===== config.mk =====
export PLATFORM = ihp-sg13g2
export DESIGN_NAME = mem_port_arbiter
export DESIGN_NICKNAME = d
export VERILOG_FILES = /design/src/rtl/mem_port_arbiter.sv
export SDC_FILE = /design/constraint.sdc
export NUM_CORES = 1
export LEC_CHECK = 0
export BUFFER_PORTS_ARGS = -buffer_cell sg13g2_buf_2
export CAP_MARGIN = 25
export CORE_ASPECT_RATIO = 1.75
export CORE_MARGIN = 17
export CORE_UTILIZATION = 45
export CTS_CLUSTER_DIAMETER = 150
export DETAILED_ROUTE_END_ITERATION = 8
export PLACE_DENSITY = 0.75
export SETUP_SLACK_MARGIN = 0.3
export SYNTH_ARGS = -nofsm -noshare
export SYNTH_HDL_FRONTEND = slang
export SYNTH_SLANG_ARGS = --single-unit

===== constraint.sdc =====
create_clock -name clk -period 1.45 [get_ports clk]
set_input_delay 0.2175 -clock clk [delete_from_list [all_inputs] [get_ports clk]]
set_output_delay 0.2175 -clock clk [all_outputs]
set_load 0.1 [all_outputs]

===== src/rtl/mem_port_arbiter.sv =====
// Arbitrates one single-ported memory between icache fetch and dcache data requesters.
// Data wins by default; a starvation counter forces a fetch grant after STARVE_LIMIT data grants.
module mem_port_arbiter #(
  parameter int ADDR_W       = 32,
  parameter int DATA_W       = 32,
  parameter int STARVE_LIMIT = 4
) (
  input  logic                clk,
  input  logic                rst,
  input  logic                i_req,
  input  logic [ADDR_W-1:0]   i_addr,
  output logic [DATA_W-1:0]   i_rdata,
  output logic                i_done,
  input  logic                d_req,
  input  logic [ADDR_W-1:0]   d_addr,
  input  logic [DATA_W/8-1:0] d_we,
  input  logic [DATA_W-1:0]   d_wdata,
  output logic [DATA_W-1:0]   d_rdata,
  output logic                d_done,
  output logic                mem_req_valid,
  input  logic                mem_req_ready,
  output logic [ADDR_W-1:0]   mem_addr,
  output logic [DATA_W/8-1:0] mem_we,
  output logic [DATA_W-1:0]   mem_din,
  input  logic                mem_resp_valid,
  input  logic [DATA_W-1:0]   mem_dout,
  output logic                busy
);
  localparam int BE_W = DATA_W / 8;
  localparam int CW   = (STARVE_LIMIT < 1) ? 1 : $clog2(STARVE_LIMIT + 1);
  localparam logic [CW-1:0] LIM = CW'(STARVE_LIMIT);

  typedef enum logic [1:0] {IDLE, REQ, RESP} state_t;

  typedef struct packed {
    logic [ADDR_W-1:0] addr;
    logic [BE_W-1:0]   we;
    logic [DATA_W-1:0] wdata;
  } mem_req_t;

  state_t        state, state_nxt;
  mem_req_t      req_q, req_win;
  logic          gnt_i;
  logic [CW-1:0] starve_cnt;
  logic          pick_i, grant_now, resp_now;

  assign grant_now = (state == IDLE) && (i_req || d_req);
  assign pick_i    = i_req && (!d_req || starve_cnt >= LIM);
  assign resp_now  = (state == RESP) && mem_resp_valid;

  always_comb begin
    req_win.addr  = d_addr;
    req_win.we    = d_we;
    req_win.wdata = d_wdata;
    if (pick_i) begin
      req_win.addr  = i_addr;
      req_win.we    = '0;
      req_win.wdata = '0;
    end
  end

  always_ff @(posedge clk or negedge rst) begin
    if (!rst) state <= IDLE;
    else      state <= state_nxt;
  end

  always_comb begin
    state_nxt = state;
    case (state)
      IDLE:    if (i_req || d_req)  state_nxt = REQ;
      REQ:     if (mem_req_ready)   state_nxt = RESP;
      RESP:    if (mem_resp_valid)  state_nxt = IDLE;
      default:                      state_nxt = IDLE;
    endcase
  end

  // Payload, grant owner and starvation count only move at grant time
  always_ff @(posedge clk or negedge rst) begin
    if (!rst) begin
      req_q      <= '0;
      gnt_i      <= 1'b0;
      starve_cnt <= '0;
    end else if (grant_now) begin
      req_q <= req_win;
      gnt_i <= pick_i;
      if (!pick_i && i_req)
        starve_cnt <= (starve_cnt >= LIM) ? LIM : starve_cnt + 1'b1;
      else
        starve_cnt <= '0;
    end
  end

  always_ff @(posedge clk or negedge rst) begin
    if (!rst) begin
      i_done  <= 1'b0;
      d_done  <= 1'b0;
      i_rdata <= '0;
      d_rdata <= '0;
    end else begin
      i_done <= resp_now && gnt_i;
      d_done <= resp_now && !gnt_i;
      if (resp_now && gnt_i) i_rdata <= mem_dout;
      // Writes also get a response, but must not disturb the held read data
      if (resp_now && !gnt_i && req_q.we == '0) d_rdata <= mem_dout;
    end
  end

  assign mem_req_valid = (state == REQ);
  assign busy          = (state != IDLE);
  assign mem_addr      = req_q.addr;
  assign mem_we        = req_q.we;
  assign mem_din       = req_q.wdata;

endmodule


==> flow_metrics.py, run 1 <==
metrics = {
    "sta": {
        "drv_fanout": 1,
        "drv_slew": 0,
        "finalSetupViolations": 0,
        "fmax_mhz": 896,
        "grt_setup_unrepaired": "true",
        "max_slew_margin_pct": 89.8,
        "fin_crit_ns": 1.12,
        "hold_slack_ns": 0.0308,
        "skew_ns": 0.0118,
        "worstMarginPinSlew_ns": 0.255,
        "period_share_pct": 77.0,
        "tns_ns": 0,
        "final-hold-violation-count": 0,
    },
    "clock_tree": {
        "root_buffer": "buf_8",
        "cts_sinks": 140,
        "cts_buffers": 49,
        "clk_pin_slew_ns": 0.03,
        "h-tree-depth": 5,
        "cts_tree": "built",
        "insertion_delay_ns": 0.37,
        "cts.path.max_buffers": 3,
    },
    "finish": {
        "area_growth_pct": 43.5,
        "stdcell_area_um2": 16300,
        "stdcell_count": 989,
        "fillers": 1181,
        "multi_input_area_um2": 3840,
        "drive_gt1_share_pct": 37.2,
        "finalNetCount": 1115,
        "num_antenna_cells": 0,
        "regArea_um2": 6870,
    },
    "drt": {
        "postRouteAntennaNets": 0,
        "routed_via_density": 5.87,
        "drc": 0,
        "dr.pass1.iters": 5,
        "routedWlPerCell_um": 31.3,
        "detail_route.iter0.violations": 282,
        "vias": 5803,
        "routed_wl_mm": 31.0,
    },
    "critical_path": {
        "crit_type": "reg2out",
        "worstPathArrival_ns": 0.90,
        "critical-path-top-delay-family": "buffers and inverters",
        "cp_cell_sequence": "nor2_2 > inv_4 > buf_8 > buf_16",
        "crit_path_max_incr_delay_ns": 0.20,
        "r2r_start": "mem_we[2]$_DFFE_PN0P_",
        "critPathMaxFanout": 8,
        "worstSetupEndpointType": "primary output",
        "timing.rr.end": "d_rdata[16]$_DFFE_PN0P_",
        "start_kind": "flip-flop",
        "cp_num_buf_inv": 3,
        "required_ns": 1.23,
        "r2r_slack_ns": 0.34,
        "crit_slowest_cell": "dfrbpq_2",
        "r2r_cells": 5,
    },
    "synth": {
        "yosysSeqAreaShare_pct": 60.2,
        "yosysMostFrequentCell": "o21ai_1",
        "synth_top_cells_by_count": "o21ai_1, dfrbpq_1, mux2_1, inv_1",
        "synth.largest_area_cell": "dfrbpq_1",
        "ys_ff_latch": 140,
        "netlist.area_leader.share_pct": 60.2,
        "syn_avg_cell_area_um2": 20.3,
        "yosysWarnings": 1,
        "synth_nets": 700,
        "syn_inst": 562,
        "synthDistinctLibCells": 24,
        "synthTopCellsByArea": "dfrbpq_1, o21ai_1, mux2_1",
        "syn_area_um2": 11400,
        "synth_flop_cell": "dfrbpq_1",
    },
    "flow_run": {
        "maxCapViolations": 0,
    },
    "floorplanning": {
        "die_h_um": 244,
        "num_tap_cells": 0,
        "die_w_um": 154,
        "coreArea_um2": 24800,
        "ioPinCount": 274,
        "die_area_um2": 37700,
        "start_util_pct": 45.8,
        "rows": 55,
    },
    "run_status": {
        "outcome": "complete, but fails checks",
        "violations": "fanout limit",
    },
    "hold_path": {
        "hold_depth": 3,
        "min_path_type": "in2reg",
        "hp-start": "d_wdata[22]",
        "hold_path_end": "mem_din[22]$_DFFE_PN0P_",
    },
    "placement": {
        "placed_cells": 917,
        "io_buffers": 273,
        "placed_area_um2": 14600,
        "dp.final_hpwl_mm": 24.3,
        "finalWeightedCongestion": 0.612,
    },
    "power": {
        "swShare_pct": 42.2,
        "power.density_nw_per_um2": 1380,
        "clockPowerShare_pct": 21.0,
        "fin_total_pwr_mw": 22.6,
        "irDropWorstVdd_v": 0.0198,
        "p_comb_share_pct": 42.6,
        "leakage_nw": 675,
        "intPower_mw": 13.1,
        "power.switching_mw": 9.54,
        "p_seq_share_pct": 36.4,
    },
    "global_route": {
        "grt_max_degree": 17,
        "globalRouteOverflowTotal": 0,
        "grt_pass1_vias": 6088,
        "grt_first_pass_wirelength_mm": 45.6,
        "antenna_found_initial": 0,
        "grt.total_usage_pct": 10.9,
    },
}
cell usage in the layout, fill, tap and decap left out:
master	netlist	layout
o21ai_1	144	144
a22oi_1	32	32
and2_1	32	32
nor2_2	0	2
nor2b_2	0	2
buf_1	23	116
dfrbpq_2	0	6
mux2_1	62	62
a221oi_1	32	32
nor3_1	1	1
inv_4	0	1
nand3_1	1	1
nor3_2	1	1
nand2_1	4	4
buf_4	1	7
nor2_1	5	3
mux2_2	2	2
nor2b_1	3	1
buf_16	0	17
nand2b_1	4	4
a21o_1	2	2
dfrbpq_1	140	134
inv_1	36	47
a21oi_1	1	1
buf_2	29	285
or4_1	1	1
buf_8	3	45
nand3b_1	1	1
dlygate4sd3_1	0	1
nor4_1	2	2
cell type report:
type / count / share of cell area, %
clock buffer: 51 / 9.29
clock inverter: 12 / 0.400
sequential: 140 / 42.0
timing repair buffer: 420 / 23.6
multi-input combinational: 330 / 23.5
inverter: 36 / 1.23
power groups by stage:
| stage | clock, mW | combinational (mW) | sequential [mW] |
|---|---|---|---|
| final | 4.75 | 9.63 | 8.22 |
| after global placement | 0 | 9.36 | 8.19 |
| after floorplan | 0 | 1.76 | 13.6 |
| after detailed placement | 0 | 9.45 | 8.22 |
| after CTS | 4.79 | 9.54 | 8.21 |
| after global routing | 4.98 | 9.99 | 8.33 |
worst register-to-register path, stage by stage, from the launching register on:
cell,delay [ns]
dfrbpq_2,0.19
or4_1,0.23
nor3_2,0.10
buf_8,0.11
buf_2,0.16
mux2_1,0.20
kinds of logic (layout without fill, tap and decap cells):
group / Yosys count / count (layout) / share of synthesized area [%]
muxes: 64 / 64 / 10.2
buffers and inverters: 92 / 519 / 6.24
DFF: 140 / 140 / 60.2
AOI/OAI and AO/OA: 211 / 211 / 18.9
and+or+nand+nor: 55 / 55 / 4.41
metal layers:
layer | GRT usage (%) | up-vias | part of all wire, % | routed length (um)
Metal1 | - | 2993 | - | -
Metal2 | 25.2 | 2667 | 47 | 14500
Metal3 | 19.2 | 139 | 51 | 15800
Metal4 | 0 | 4 | 2.3 | 702
Metal5 | 0 | - | 0.065 | 20
registers in the layout, summed over array words and instances (netlist names):
signal / cells
d_rdata: 32
i_rdata: 32
mem_addr: 32
mem_din: 32
mem_we: 4
starve_cnt: 3
state: 2
d_done: 1
gnt_i: 1
i_done: 1
worst max path at each step:
stage	to	startpoint	slack [ns]	cells after the start
after detailed placement	d_rdata[6]$_DFFE_PN0P_	mem_resp_valid	0.19	6
after CTS	busy	state[1]$_DFFE_PN0P_	0.22	4
after global routing	busy	state[0]$_DFFE_PN0P_	0.27	4
final	busy	state[0]$_DFFE_PN0P_	0.33	4
after global placement	mem_addr[13]$_DFFE_PN0P_	d_req	0.21	6
after floorplan	d_rdata[0]$_DFFE_PN0P_	mem_we[2]$_DFFE_PN0P_	0.26	4
per-stage QoR:
| step | utilization [%] | worst slack [ns] |
|---|---|---|
| 5_1_grt | 65.8 | 0.268 |
| 6_report | 65.8 | 0.333 |
| 3_3_place_gp | 58.7 | 0.212 |
| 4_1_cts | 65.3 | 0.222 |
| 2_1_floorplan | - | 0.261 |
| 3_5_place_dp | 58.8 | 0.195 |
what timing repair did:
action                                  in CTS  in global routing
endpoints found under the setup margin      33                 80
resized for setup                            8                 10
hold endpoints to repair                     0                  1
pin swaps                                    1                  1
hold buffers                                 0                  1
setup buffers                                2                  6
Note: power is estimated with default switching activity, not from simulation.
==> inputs of run 2 (changes only) <==
--- a/config.mk
+++ b/config.mk
@@ -5,6 +5,7 @@
 export SDC_FILE = /design/constraint.sdc
 export NUM_CORES = 1
 export LEC_CHECK = 0
+export ABC_AREA = 1
 export BUFFER_PORTS_ARGS = -buffer_cell sg13g2_buf_2
 export CAP_MARGIN = 25
 export CORE_ASPECT_RATIO = 1.75
@@ -12,7 +13,7 @@
 export CORE_UTILIZATION = 45
 export CTS_CLUSTER_DIAMETER = 150
 export DETAILED_ROUTE_END_ITERATION = 8
-export PLACE_DENSITY = 0.75
+export PLACE_DENSITY = 0.78
 export SETUP_SLACK_MARGIN = 0.3
 export SYNTH_ARGS = -nofsm -noshare
 export SYNTH_HDL_FRONTEND = slang
==> constraint.sdc (replaced) <==
create_clock -name clk -period 0.95 [get_ports clk]
set_input_delay 0.1425 -clock clk [delete_from_list [all_inputs] [get_ports clk]]
set_output_delay 0.1425 -clock clk [all_outputs]
set_load 0.1 [all_outputs]
==> run 2 against run 1 <==
  * The run now fails in global routing (5_1_grt)
  * Synthesized cell count up 33%
  * Area after synthesis up 2.1%
==> flow_metrics.py, run 2 <==
metrics = {
    "synth": {
        "netlist.area_leader.share_pct": 59.0,
        "synthDistinctLibCells": 19,
        "synth_flop_cell": "dfrbpq_1",
        "syn_inst": 750,
        "ys_ff_latch": 140,
        "syn_area_um2": 11600,
        "yosysSeqAreaShare_pct": 59.0,
        "yosysMostFrequentCell": "nand2_1",
        "synth_nets": 888,
        "synth.largest_area_cell": "dfrbpq_1",
        "synth_top_cells_by_count": "nand2_1, dfrbpq_1, inv_1, nand3_1, o21ai_1",
        "syn_avg_cell_area_um2": 15.5,
        "yosysWarnings": 1,
        "synthTopCellsByArea": "dfrbpq_1, nand2_1, nand3_1",
    },
    "placement": {
        "io_buffers": 273,
        "place_ws_ns": -0.0603,
        "finalWeightedCongestion": 0.604,
        "dp.final_hpwl_mm": 22.9,
    },
    "floorplanning": {
        "die_h_um": 247,
        "die_w_um": 156,
        "start_util_pct": 46.2,
        "ioPinCount": 274,
        "rows": 55,
    },
    "global_route": {
        "grt_max_degree": 17,
    },
    "sta": {
        "worst_endpoint_kind": "register input",
        "worst_endpoint": "d_rdata[2]$_DFFE_PN0P_/D",
    },
    "clock_tree": {
        "cts_buffers": 49,
        "cts_sinks": 140,
        "cts.path.max_buffers": 3,
        "root_buffer": "buf_8",
        "h-tree-depth": 5,
    },
    "run_status": {
        "error": "[ERROR DPL-0038] Utilization greater than 100%, impossible to legalize",
        "outcome": "aborted with a tool error",
        "failed_stage": "global routing (5_1_grt)",
    },
}
[run 2: metrics by stage]
stage / instance area, um^2 / cells
after detailed placement: 15000 / 1085
after global placement: 14900 / 1083
after CTS: 24200 / 1327
after floorplan: 11800 / 750
[run 2: timing repair]
action                                 CTS
hold buffers                            72
endpoints found under the hold margin  105
setup buffers                          109
pin swaps                               36
setup endpoints to repair              276
gates resized for setup                683
[run 2: cells by family after synthesis]
family / share of synthesized area (%)
AOI/OAI and AO/OA: 5.77
and+or+nand+nor: 23.7
DFF: 59.0
buffers and inverters: 11.6
==> inputs of run 3 (changes only) <==
--- a/config.mk
+++ b/config.mk
@@ -8,13 +8,10 @@
 export ABC_AREA = 1
 export BUFFER_PORTS_ARGS = -buffer_cell sg13g2_buf_2
 export CAP_MARGIN = 25
-export CORE_ASPECT_RATIO = 1.75
 export CORE_MARGIN = 17
-export CORE_UTILIZATION = 45
-export CTS_CLUSTER_DIAMETER = 150
+export CORE_UTILIZATION = 30
 export DETAILED_ROUTE_END_ITERATION = 8
-export PLACE_DENSITY = 0.78
-export SETUP_SLACK_MARGIN = 0.3
+export PLACE_DENSITY_LB_ADDON = 0.15
 export SYNTH_ARGS = -nofsm -noshare
 export SYNTH_HDL_FRONTEND = slang
 export SYNTH_SLANG_ARGS = --single-unit
==> constraint.sdc (replaced) <==
create_clock -name clk -period 1.2 [get_ports clk]
set_input_delay 0.18 -clock clk [delete_from_list [all_inputs] [get_ports clk]]
set_output_delay 0.18 -clock clk [all_outputs]
set_load 0.1 [all_outputs]
==> run 3 against run 2 <==
  * Area after synthesis did not move
  * Synthesized cell count did not move
  * The flow now finishes, with violations (fanout limit)
==> flow_metrics.py, run 3 <==
metrics = {
    "sta": {
        "worstMarginPinSlew_ns": 0.260,
        "hold_slack_ns": 0.0599,
        "setup_slack_ns": 0.132,
        "drv_slew": 0,
        "fin_crit_ns": 1.07,
        "finalSetupViolations": 0,
        "fmax_mhz": 936,
        "grt_setup_unrepaired": "true",
        "final-hold-violation-count": 0,
        "drv_fanout": 1,
        "skew_ns": 0.0210,
        "max_slew_margin_pct": 89.6,
        "period_share_pct": 89.0,
    },
    "synth": {
        "synthXorXnorAreaFrac_pct": 0,
        "synth_compound_area_share_pct": 5.77,
        "synthMuxAreaShare_pct": 0,
        "synth_flop_cell": "dfrbpq_1",
        "ys_ff_latch": 140,
        "synth_nets": 888,
        "yosysMostFrequentCell": "nand2_1",
        "synthDistinctLibCells": 19,
        "syn_area_um2": 11600,
        "synth-simple-area-share_pct": 23.7,
        "synth.largest_area_cell": "dfrbpq_1",
        "synth_comb_area_leader": "simple AND/OR/NAND/NOR gates",
        "netlist.area_leader.share_pct": 59.0,
        "syn_avg_cell_area_um2": 15.5,
        "syn_inst": 750,
        "synth_top_cells_by_count": "nand2_1, dfrbpq_1, inv_1, nand3_1, o21ai_1",
        "yosysSeqAreaShare_pct": 59.0,
        "yosysWarnings": 1,
        "synthTopCellsByArea": "dfrbpq_1, nand2_1, nand3_1",
    },
    "finish": {
        "stdcell_area_um2": 17300,
        "final_cell_mix": "buf_2, nand2_1, inv_1, dfrbpq_1, nand3_1",
        "layout_commonest_cell": "buf_2",
        "drive_gt1_share_pct": 31.2,
        "area_growth_pct": 49.0,
        "post-route-util_pct": 45.8,
        "num_antenna_cells": 0,
        "finalNetCount": 1348,
    },
    "run_status": {
        "outcome": "complete, but fails checks",
        "violations": "fanout limit",
    },
    "clock_tree": {
        "cts_tree": "built",
        "cts.path.max_buffers": 3,
        "h-tree-depth": 5,
        "cts_buffers": 49,
        "clk_pin_slew_ns": 0.03,
        "insertion_delay_ns": 0.38,
        "cts_sinks": 140,
        "root_buffer": "buf_8",
    },
    "drt": {
        "dr.pass1.iters": 4,
        "vias": 6089,
        "routed_via_density": 4.99,
        "routedWlPerCell_um": 25.2,
        "postRouteAntennaNets": 0,
        "drc": 0,
        "detail_route.iter0.violations": 264,
        "routed_wl_mm": 30.7,
    },
    "placement": {
        "dp.final_hpwl_mm": 24.1,
        "placed_area_um2": 14500,
        "place_ws_ns": -0.00366,
        "finalWeightedCongestion": 0.575,
        "io_buffers": 273,
    },
    "floorplanning": {
        "rows": 51,
        "die_w_um": 231,
        "die_h_um": 231,
        "num_tap_cells": 0,
        "coreArea_um2": 37800,
        "die_area_um2": 53300,
        "start_util_pct": 30.7,
        "ioPinCount": 274,
    },
    "global_route": {
        "grt_max_degree": 17,
        "globalRouteOverflowTotal": 0,
        "grt.total_usage_pct": 7.63,
        "grt_pass1_vias": 6773,
        "antenna_found_initial": 0,
        "grt_first_pass_wirelength_mm": 46.9,
    },
    "power": {
        "p_comb_share_pct": 42.6,
        "swShare_pct": 42.6,
        "power.switching_mw": 11.7,
        "irDropWorstVdd_v": 0.0220,
        "p_seq_share_pct": 36.7,
        "intPower_mw": 15.7,
        "clockPowerShare_pct": 20.7,
        "leakage_nw": 1400,
        "power.density_nw_per_um2": 1580,
    },
    "critical_path": {
        "worstPathArrival_ns": 1.33,
        "required_ns": 1.46,
        "r2r_start": "state[1]$_DFFE_PN0P_",
        "startpoint": "state[1]$_DFFE_PN0P_",
        "critPathMaxFanout": 7,
        "crit_type": "reg2reg",
        "start_kind": "flip-flop",
        "worstSetupEndpointType": "flip-flop",
    },
    "hold_path": {
        "min_path_type": "in2reg",
        "hp-start": "d_addr[14]",
    },
    "flow_run": {
        "maxCapViolations": 0,
    },
}
run 3: cell counts after synthesis:
Identical to the previous run, type by type.
run 3: what timing repair did:
action,in CTS,in global routing
setup buffers,1,9
hold buffers,69,2
hold endpoints to repair,98,2
pin swaps,1,3
resized for setup,0,14
endpoints found under the setup margin,2,51
run 3: cell type report:
class,count,area (um^2)
Timing Repair Buffer,455,4700
Inverter,140,771
Sequential cell,140,6860
Multi-Input combinational cell,424,3430
Clock buffer,49,1500
Fill cell,2349,20500
Clock inverter,12,65.3
run 3: worst paths after layout:
| path | end | slack, ns | depth (start not counted) |
|---|---|---|---|
| max | mem_addr[12]$_DFFE_PN0P_ | 0.13 | 7 |
| min | mem_addr[14]$_DFFE_PN0P_ | 0.06 | 5 |
| max reg2reg | mem_addr[12]$_DFFE_PN0P_ | 0.13 | 7 |
| min reg2reg | i_rdata[19]$_DFFE_PN0P_ | 0.28 | 2 |
| max in group asynchronous | d_rdata[6]$_DFFE_PN0P_ | 0.70 | 3 |
| min in group asynchronous | mem_din[3]$_DFFE_PN0P_ | 0.20 | 2 |
run 3: cells by family (layout without fill, tap and decap cells):
family,after synthesis,count (layout)
compound gates,74,74
buf+inv,186,656
flops,140,140
simple gates,350,350
run 3: power groups by stage:
stage / clock (mW) / combinational (mW) / sequential (mW)
after floorplan: 0 / 2.16 / 16.7
after global placement: 0 / 11.5 / 10.1
after detailed placement: 0 / 11.5 / 10.1
after CTS: 5.78 / 11.6 / 10.1
after global routing: 6.03 / 12.3 / 10.3
final: 5.68 / 11.7 / 10.1
run 3: worst max-delay path: stages, from the launching register on:
cell and delay [ns]:
dfrbpq_1 0.20, nor2_2 0.11, inv_2 0.05, nor2_2 0.14, buf_2 0.15, buf_2 0.13, nand3_1 0.12, nand2_1 0.05
run 3: stage by stage:
stage,cells,setup TNS (ns),power (mW)
after floorplan,750,0,18.9
after global placement,1078,0,21.6
after detailed placement,1078,-0.00366,21.6
after CTS,1209,0,27.5
after global routing,1220,-0.129,28.5
final,1220,0,27.4
run 3: layer usage:
metal	track usage, %	vias to the layer above	routed length, um
Metal1	-	3340	-
Metal2	17.2	2710	15400
Metal3	13.7	39	15200
Metal4	0	0	141
Metal5	0	-	0
